<file path="src/rtl/int_fp_mul_arbiter.sv">
// Round-robin arbiter sharing one INT16/FP16 multiplier between N_REQ requesters.
// Tracks in-flight ops with a tag pipe and only switches mul_mode once the pipe has drained.
module int_fp_mul_arbiter #(
    parameter int N_REQ   = 4,
    parameter int WIDTH   = 16,
    parameter int MUL_LAT = 1
) (
    input  logic                     clk,
    input  logic                     reset,
    input  logic [N_REQ-1:0]         req_valid,
    output logic [N_REQ-1:0]         req_ready,
    input  logic [N_REQ*WIDTH-1:0]   req_a,
    input  logic [N_REQ*WIDTH-1:0]   req_b,
    input  logic [N_REQ-1:0]         req_mode,
    output logic [WIDTH-1:0]         mul_a,
    output logic [WIDTH-1:0]         mul_b,
    output logic                     mul_mode,
    input  logic [WIDTH-1:0]         mul_result,
    input  logic                     mul_underflow,
    input  logic                     mul_overflow,
    output logic [N_REQ-1:0]         rsp_valid,
    output logic [WIDTH-1:0]         rsp_result,
    output logic                     rsp_underflow,
    output logic                     rsp_overflow,
    output logic                     busy,
    output logic                     dbg_state
);

    localparam int ID_W  = $clog2(N_REQ);
    localparam int DEPTH = MUL_LAT + 1;
    localparam int IF_W  = $clog2(MUL_LAT + 2);

    typedef enum logic {
        ST_ISSUE = 1'b0,
        ST_DRAIN = 1'b1
    } state_t;

    state_t            state;
    logic [ID_W-1:0]   rr_ptr;
    logic [ID_W-1:0]   lock_id;
    logic              cur_mode;
    logic [IF_W-1:0]   inflight;
    logic              tag_v  [DEPTH];
    logic [ID_W-1:0]   tag_id [DEPTH];

    logic              cand_found;
    logic [ID_W-1:0]   cand_id;
    logic [ID_W-1:0]   sel_id;
    logic              fire;
    logic              go_drain;
    logic              resp;
    logic [ID_W-1:0]   resp_id;
    logic              drained;

    function automatic logic [ID_W-1:0] wrap_add(input logic [ID_W-1:0] p, input int k);
        int s;
        s = int'(p) + k;
        if (s >= N_REQ) s = s - N_REQ;
        return ID_W'(s);
    endfunction

    // Lowest index at or after rr_ptr wins; scanning downward lets the nearest one overwrite.
    always_comb begin
        cand_found = 1'b0;
        cand_id    = '0;
        for (int k = N_REQ - 1; k >= 0; k--) begin
            if (req_valid[wrap_add(rr_ptr, k)]) begin
                cand_found = 1'b1;
                cand_id    = wrap_add(rr_ptr, k);
            end
        end
    end

    assign resp    = tag_v[MUL_LAT];
    assign resp_id = tag_id[MUL_LAT];
    // An op retiring this cycle has already left the multiplier inputs, so it does not block a mode change.
    assign drained = (inflight == IF_W'(resp));
    assign sel_id  = (state == ST_DRAIN) ? lock_id : cand_id;

    // Handshake: a requester raises req_valid and holds it with stable operands/mode until it sees
    // req_ready in the same cycle; that cycle is the fire. req_ready never depends on rsp_* and is
    // one-hot or zero.
    always_comb begin
        fire     = 1'b0;
        go_drain = 1'b0;
        if (!reset) begin
            if (state == ST_DRAIN) begin
                fire = drained & req_valid[lock_id];
            end else if (cand_found) begin
                if ((req_mode[cand_id] == cur_mode) || drained) fire = 1'b1;
                else                                            go_drain = 1'b1;
            end
        end
    end

    assign req_ready     = fire ? (N_REQ'(1) << sel_id) : '0;
    assign rsp_valid     = resp ? (N_REQ'(1) << resp_id) : '0;
    assign rsp_result    = resp ? mul_result : '0;
    assign rsp_underflow = resp & mul_underflow;
    assign rsp_overflow  = resp & mul_overflow;
    assign busy          = (inflight != '0) || (state == ST_DRAIN);
    assign mul_mode      = cur_mode;
    assign dbg_state     = state;

    always_ff @(posedge clk) begin
        if (reset) begin
            state    <= ST_ISSUE;
            rr_ptr   <= '0;
            lock_id  <= '0;
            cur_mode <= 1'b0;
            mul_a    <= '0;
            mul_b    <= '0;
            inflight <= '0;
            for (int k = 0; k < DEPTH; k++) begin
                tag_v[k]  <= 1'b0;
                tag_id[k] <= '0;
            end
        end else begin
            tag_v[0]  <= fire;
            tag_id[0] <= sel_id;
            for (int k = 1; k < DEPTH; k++) begin
                tag_v[k]  <= tag_v[k-1];
                tag_id[k] <= tag_id[k-1];
            end
            inflight <= inflight + IF_W'(fire) - IF_W'(resp);
            if (fire) begin
                mul_a    <= req_a[int'(sel_id)*WIDTH +: WIDTH];
                mul_b    <= req_b[int'(sel_id)*WIDTH +: WIDTH];
                cur_mode <= req_mode[sel_id];
                rr_ptr   <= wrap_add(sel_id, 1);
                state    <= ST_ISSUE;
            end else if (go_drain) begin
                lock_id  <= cand_id;
                state    <= ST_DRAIN;
            end
        end
    end

endmodule
</file>
<file path="config.mk">
export PLATFORM = ihp-sg13g2
export DESIGN_NAME = int_fp_mul_arbiter
export DESIGN_NICKNAME = d
export VERILOG_FILES = /design/src/rtl/int_fp_mul_arbiter.sv
export SDC_FILE = /design/constraint.sdc
export NUM_CORES = 1
export LEC_CHECK = 0
export BUFFER_PORTS_ARGS = -buffer_cell sg13g2_buf_2
export CORE_MARGIN = 20
export CORE_UTILIZATION = 50
export CTS_CLUSTER_SIZE = 5
export DETAILED_ROUTE_END_ITERATION = 6
export PLACE_DENSITY = 0.93
export SETUP_SLACK_MARGIN = 0.5
export SYNTH_ARGS = -nofsm -noshare
export SYNTH_HDL_FRONTEND = slang
export SYNTH_SLANG_ARGS = --single-unit
</file>
<file path="constraint.sdc">
create_clock -name clk -period 2.8 [get_ports clk]
set_input_delay 0.28 -clock clk [delete_from_list [all_inputs] [get_ports clk]]
set_output_delay 0.28 -clock clk [all_outputs]
set_load 0.005 [all_outputs]
</file>
# Word-level counts from Yosys, hierarchy flattened
# Memories as Yosys holds them, arrays and structs flattened.
# Cells that the tools add are included.
dict set report op_classes {
  eq_ne 2
  reduce_logical 5
  order_cmp 12
  bitwise 8
  mux 46
  add_sub_neg 11
  n_shift 4
}
# cell n
set ops {}
lappend ops {{$shiftx 64x7->16} 2}
lappend ops {{$mux 1} 24}
lappend ops {{$mux 2} 12}
lappend ops {{$lt 2x3->1 const B} 7}
lappend ops {{$mux 16} 1}
lappend ops {{$bmux 1 s2} 7}
lappend ops {{$ge 3x3->1 const B} 4}
lappend ops {{$sub 2x1->2 const B} 5}
lappend ops {{$mux 4} 2}
lappend ops {{$shl 1x2->4 const A} 2}
lappend ops {{$add 2x1->3 const B} 2}
lappend ops {{$add 2x2->3 const B} 2}
lappend ops {{$or 1x1->1} 4}
lappend ops {{$and 1x1->1} 3}
lappend ops {{$ge 2x3->1 const B} 1}
lappend ops {{$add 2x1->2} 1}
lappend ops {{$eq 2x1->1} 1}
lappend ops {{$logic_or 1x1->1} 2}
lappend ops {{$reduce_and 2->1} 1}
lappend ops {{$reduce_bool 2->1} 1}
lappend ops {{$reduce_or 2->1} 1}
lappend ops {{$sub 2x1->2} 1}
lappend ops {{$eq 1x1->1} 1}
lappend ops {{$not 1->1} 1}
dict set report word_totals {
  mem_count 2
  ramBits 6
  word_cells 97
  input_bits 156
  reg_bits 40
  output_inout_bits 61
}
# memory words width read_ports rd_clocked_by_memory_dff wr line_no
set memory_table {}
lappend memory_table {tag_id 2 2 2 0 2 44} ;# logic [ID_W-1:0] tag_id [DEPTH];
lappend memory_table {tag_v 2 1 2 0 2 43} ;# logic tag_v [DEPTH];

# Logic depth before layout (Yosys ltp)
dict set report depth {
  ltp_word 19
  depth_mapped 11
  ltp_nobuf 7
}

# Worst setup path after synthesis
# No wires, ideal clock.
dict set report synth_path {
  path_type {in2out}
  start {in req_valid[3]}
  end {out req_ready[1]}
  stages 10
  setup_slack_ps 1173
  required_ps 2520
  t_arrival_ps 1347
  n_path_buf 4
  cell_sequence {buf_8 -> inv_2 -> a221oi_1 -> and3_1 -> or4_2 -> buf_2 -> nand4_1 -> buf_8 -> buf_16 -> nor4_1}
}
dict set report synth_via {
  elab_chain_len 15
  word_cells_on_any_way 30
}
# element line_no
set synth_rtl {}
lappend synth_rtl {{start: declaration} 10} ;# input logic [N_REQ-1:0] req_valid,
lappend synth_rtl {{$bmux 1 s2} 67} ;# if (req_valid[wrap_add(rr_ptr, k)]) begin
lappend synth_rtl {{$mux 1 (implied by the code)} 67}
lappend synth_rtl {{$mux 2 (4 in a row)} 67}
lappend synth_rtl {{$bmux 1 s2} 90} ;# if ((req_mode[cand_id] == cur_mode) || drained) fire = 1'b1;
lappend synth_rtl {{$mux 1 (implied by the code)} 90}
lappend synth_rtl {{$eq 1x1->1} 90}
lappend synth_rtl {{$logic_or 1x1->1} 90}
lappend synth_rtl {{$mux 1} 90}
lappend synth_rtl {{$mux 1} 89} ;# end else if (cand_found) begin
lappend synth_rtl {{$mux 1} 87} ;# if (state == ST_DRAIN) begin
lappend synth_rtl {{$mux 1} 86} ;# if (!reset) begin
lappend synth_rtl {{$mux 4 (*)} 96} ;# assign req_ready = fire ? (N_REQ'(1) << sel_id) : '0;
lappend synth_rtl {{end: declaration} 11} ;# output logic [N_REQ-1:0] req_ready,
# Mark *: on every way between the ends. The rest lies on a longest branch, timed or not. The select of a mux whose other input is x is not followed.

# Final worst setup path
dict set report layout_path {
  start {reg rr_ptr[1]}
  end {out req_ready[2]}
}
dict set report layout_via {
  elab_chain_len 18
  word_cells_on_any_way 42
}
# element line_no
set layout_rtl {}
lappend layout_rtl {{start: declaration} 39} ;# logic [ID_W-1:0] rr_ptr;
lappend layout_rtl {{start signal: assignment} 130} ;# rr_ptr <= wrap_add(sel_id, 1);
lappend layout_rtl {{$add 2x2->3} 57} ;# s = int'(p) + k;
lappend layout_rtl {{$ge 3x3->1 or $sub 2x1->2 (tied branches)} 58} ;# if (s >= N_REQ) s = s - N_REQ;
lappend layout_rtl {{$mux 2} 58}
lappend layout_rtl {{$bmux 1 s2} 67}
lappend layout_rtl {{$mux 1 (implied by the code)} 67}
lappend layout_rtl {{$mux 2 (4 in a row)} 67}
lappend layout_rtl {{$bmux 1 s2} 90}
lappend layout_rtl {{$mux 1 (implied by the code)} 90}
lappend layout_rtl {{$eq 1x1->1} 90}
lappend layout_rtl {{$logic_or 1x1->1} 90}
lappend layout_rtl {{$mux 1} 90}
lappend layout_rtl {{$mux 1} 89}
lappend layout_rtl {{$mux 1} 87}
lappend layout_rtl {{$mux 1} 86}
lappend layout_rtl {{$mux 4 (*)} 96}
# Marked as above.

==> results.ini <==
[run_status]
status=completed

[sta]
relSlewSlack=0.8525
setup-violations-final=0
fin_skew_ns=0.006073
timing.hold.ws_ns=0.2122
period_share=0.7501
finalCriticalPeriod_ns=2.100
max_freq_mhz=476.1
worst_slew_pin_slew_ns=0.3697
slew_violations=0
final.setup.tns_ns=0
drv_fanout=0
rsz0062_at_grt=no
hold_violations=0

[drt]
drtIter0Drc=210
routed_wirelength_mm=17.81
num_vias=3450
vias_per_cell=5.684
dr.pass1.iters=4
metal4WireLength_um=559
drc_errors=0
ant_nets=0
dr_wl_metal3_mm=8.048
wl_metal2_mm=9.200
drt-wirelength-per-cell_um=29.34

[critical_path]
reg2reg_depth=12
regToRegStartpoint=rr_ptr[1]
cp.required_ns=2.52
crit_path_start_kind=flop
slowest_stage=buf_1
critical_path_class=flop to output port
cp_cell_sequence=buf_1 -> nor4_1 -> nor2_1 -> o21ai_1 -> buf_2 -> buf_1 -> nor4_1 -> buf_2
crit_arrival_ns=1.82
cp-end-kind=output port
ff2ff_setup_slack_ns=0.72
cp_max_fo=8
r2r_end=mul_a[0]
cp_slowest_stage_delay_ns=0.34

[synthesis]
yosysMostFrequentCell=nand2_1
synthesis.area_sq_um=5980
yosysTopAreaCellShare=0.3768
ys_seq_area_frac=0.3768
synth_ff_type=dfrbpq_1
synth_seq_cells=46
synthCells=328
synth_top_cell_by_area=dfrbpq_1
yosysWarnings=1
synth_cell_types=38
ys_top_cells_by_count=73 x nand2_1, 46 x dfrbpq_1, 38 x a21oi_1
postSynthAreaPerCell_sq_um=18.23
synth_area_leaders=dfrbpq_1 38%, mux4_1 22%, nand2_1 8.9%, a21oi_1 5.8%, buf_8 5.5%

[clock_tree]
h-tree-depth=3
cts_buffers=9
cts.hold.buffers_added=0
clockBufferDepth=2
cts.reportedPaths.clkPinSlew_ns=0.05
cts_root_buf=buf_4
cts.sinks=46
clk_latency_ns=0.23
cts_tree=built

[floorplan]
initial_core_util=0.5186
io_pins=217
dieArea_sq_um=22310
n_tap_cell=0
fp.dieW_um=149.4
die-height_um=149.4
rows=28
core_area_sq_um=11530

[final_layout]
area_growth_pct=36.86
layout-drive-gt1-share=0.3855
nets=763
antenna_cells=0

[grt]
grt_max_degree=9
grt_pass1_wl_mm=26.28
antenna_found_initial=0
track_usage=0.1081
grt_overflow=0
grt_pass1_vias=3547

[hold_path]
min_path_cells=2
holdCritPathClass=primary input to flop
min_to=mul_a[12]
min_from=reset

[power_and_ir_drop]
vdd_ir_drop_max_mv=4.948
p_per_area_nw_per_um2=433.2
power.leakage_nw=265.2

[placed_design]
post-dp-hpwl_mm=15.49
gp_congestion=0.6602
numPortBuffers=216

[job]
cap_violations=0

[critical path, delay by kind of cell (launching register included)]
family	cells	cell delay, ns
flip-flops	1	0.19
AND/OR/NAND/NOR	3	0.52
AO/OA/AOI/OAI	1	0.10
buffers and inverters	4	0.79
[cells by family after synthesis]
group                  share of synthesized area
buffers and inverters                    0.09648
multiplexers                              0.2227
other                                   0.001214
XOR/XNOR                                0.007282
AO/OA/AOI/OAI                            0.08432
AND/OR/NAND/NOR                           0.2112
flip-flops                                0.3768
[layout by cell type, fill, tap and decap left out]
cell type / Yosys / final
buf_2: 2 / 218
nand2_1: 73 / 73
dfrbpq_1: 46 / 46
tiehi: 1 / 46
a21oi_1: 38 / 38
buf_1: 12 / 35
mux4_1: 34 / 34
and2_1: 21 / 21
nor2_1: 13 / 13
inv_1: 9 / 11
buf_4: 2 / 10
nor2b_1: 7 / 7
nor3_1: 5 / 5
o21ai_1: 5 / 5
a221oi_1: 4 / 4
nor4_1: 4 / 4
nand2b_1: 4 / 4
a22oi_1: 4 / 4
and3_1: 4 / 4
nand4_1: 3 / 3
nand3_1: 3 / 3
mux2_1: 2 / 2
or2_1: 2 / 2
and4_1: 2 / 2
xnor2_1: 2 / 2
inv_4: 1 / 1
nor2b_2: 1 / 1
or2_2: 1 / 1
inv_2: 1 / 1
or4_1: 1 / 1
a21o_1: 1 / 1
or4_2: 1 / 1
nor4_2: 1 / 1
or3_1: 1 / 1
nand3b_1: 1 / 1
xor2_1: 1 / 1
[final cells by class]
| cell class | count | area [sq um] |
|---|---|---|
| Timing Repair Buffer | 254 | 2246 |
| Multi-Input combinational cell | 239 | 3143 |
| Clock buffer | 9 | 130.6 |
| Tie cell | 46 | 333.8 |
| Sequential cell | 46 | 2253 |
| Fill cell | 536 | 3348 |
| Clock inverter | 2 | 10.89 |
| Inverter | 11 | 67.13 |
[registers in the layout, indices dropped and copies added (netlist names)]
| name | count |
|---|---|
| dbg_state | 1 |
| mul_b | 16 |
| tag_v | 2 |
| mul_a | 16 |
| lock_id | 2 |
| mul_mode | 1 |
| inflight | 2 |
| tag_id | 4 |
| rr_ptr | 2 |
[through the flow]
| stage | power, mW | setup WS, ns | area (sq um) | cells | util |
|---|---|---|---|---|---|
| 5_1_grt | 3.742 | 0.5013 | 8185 | 607 | 0.7097 |
| 6_report | 3.546 | 0.6996 | 8185 | 607 | 0.7097 |
| 3_5_place_dp | 3.265 | 0.5978 | 8020 | 594 | 0.6954 |
| 4_1_cts | 3.549 | 0.6961 | 8183 | 607 | 0.7096 |
| 2_1_floorplan | 2.925 | 1.173 | 6307 | 373 | - |
| 3_3_place_gp | 3.169 | 0.7592 | 8020 | 594 | 0.6954 |
[power by group]
part	internal, mW	total [mW]	switching [mW]
registers	1.30	1.41	0.110
clock network	0.120	0.261	0.141
logic	0.978	1.87	0.894
[metal layers]
metal	track usage	share of wire
Metal2	0.2736	0.52
Metal3	0.1697	0.45
Metal4	0.001896	0.031
Metal5	0	0
[worst max path at each step]
stage,start,cells past startpoint,end,slack [ns]
2_1_floorplan,req_valid[3],10,req_ready[1],1.17
6_report,rr_ptr[1],8,req_ready[2],0.70
3_3_place_gp,req_valid[0],10,mul_b[9],0.76
5_1_grt,rr_ptr[1],12,mul_a[0],0.50
4_1_cts,rr_ptr[1],8,req_ready[2],0.70
3_5_place_dp,req_valid[0],10,mul_b[8],0.60
[repair_timing]
item / CTS / global route
setup endpoints to repair: 2 / 4
resized for setup: 0 / 1
endpoints found under the hold margin: 0 / 0
pin swaps: 1 / 0
setup buffers: 2 / 0
cloned: 0 / 0
Note: power is estimated with default switching activity, not from simulation.
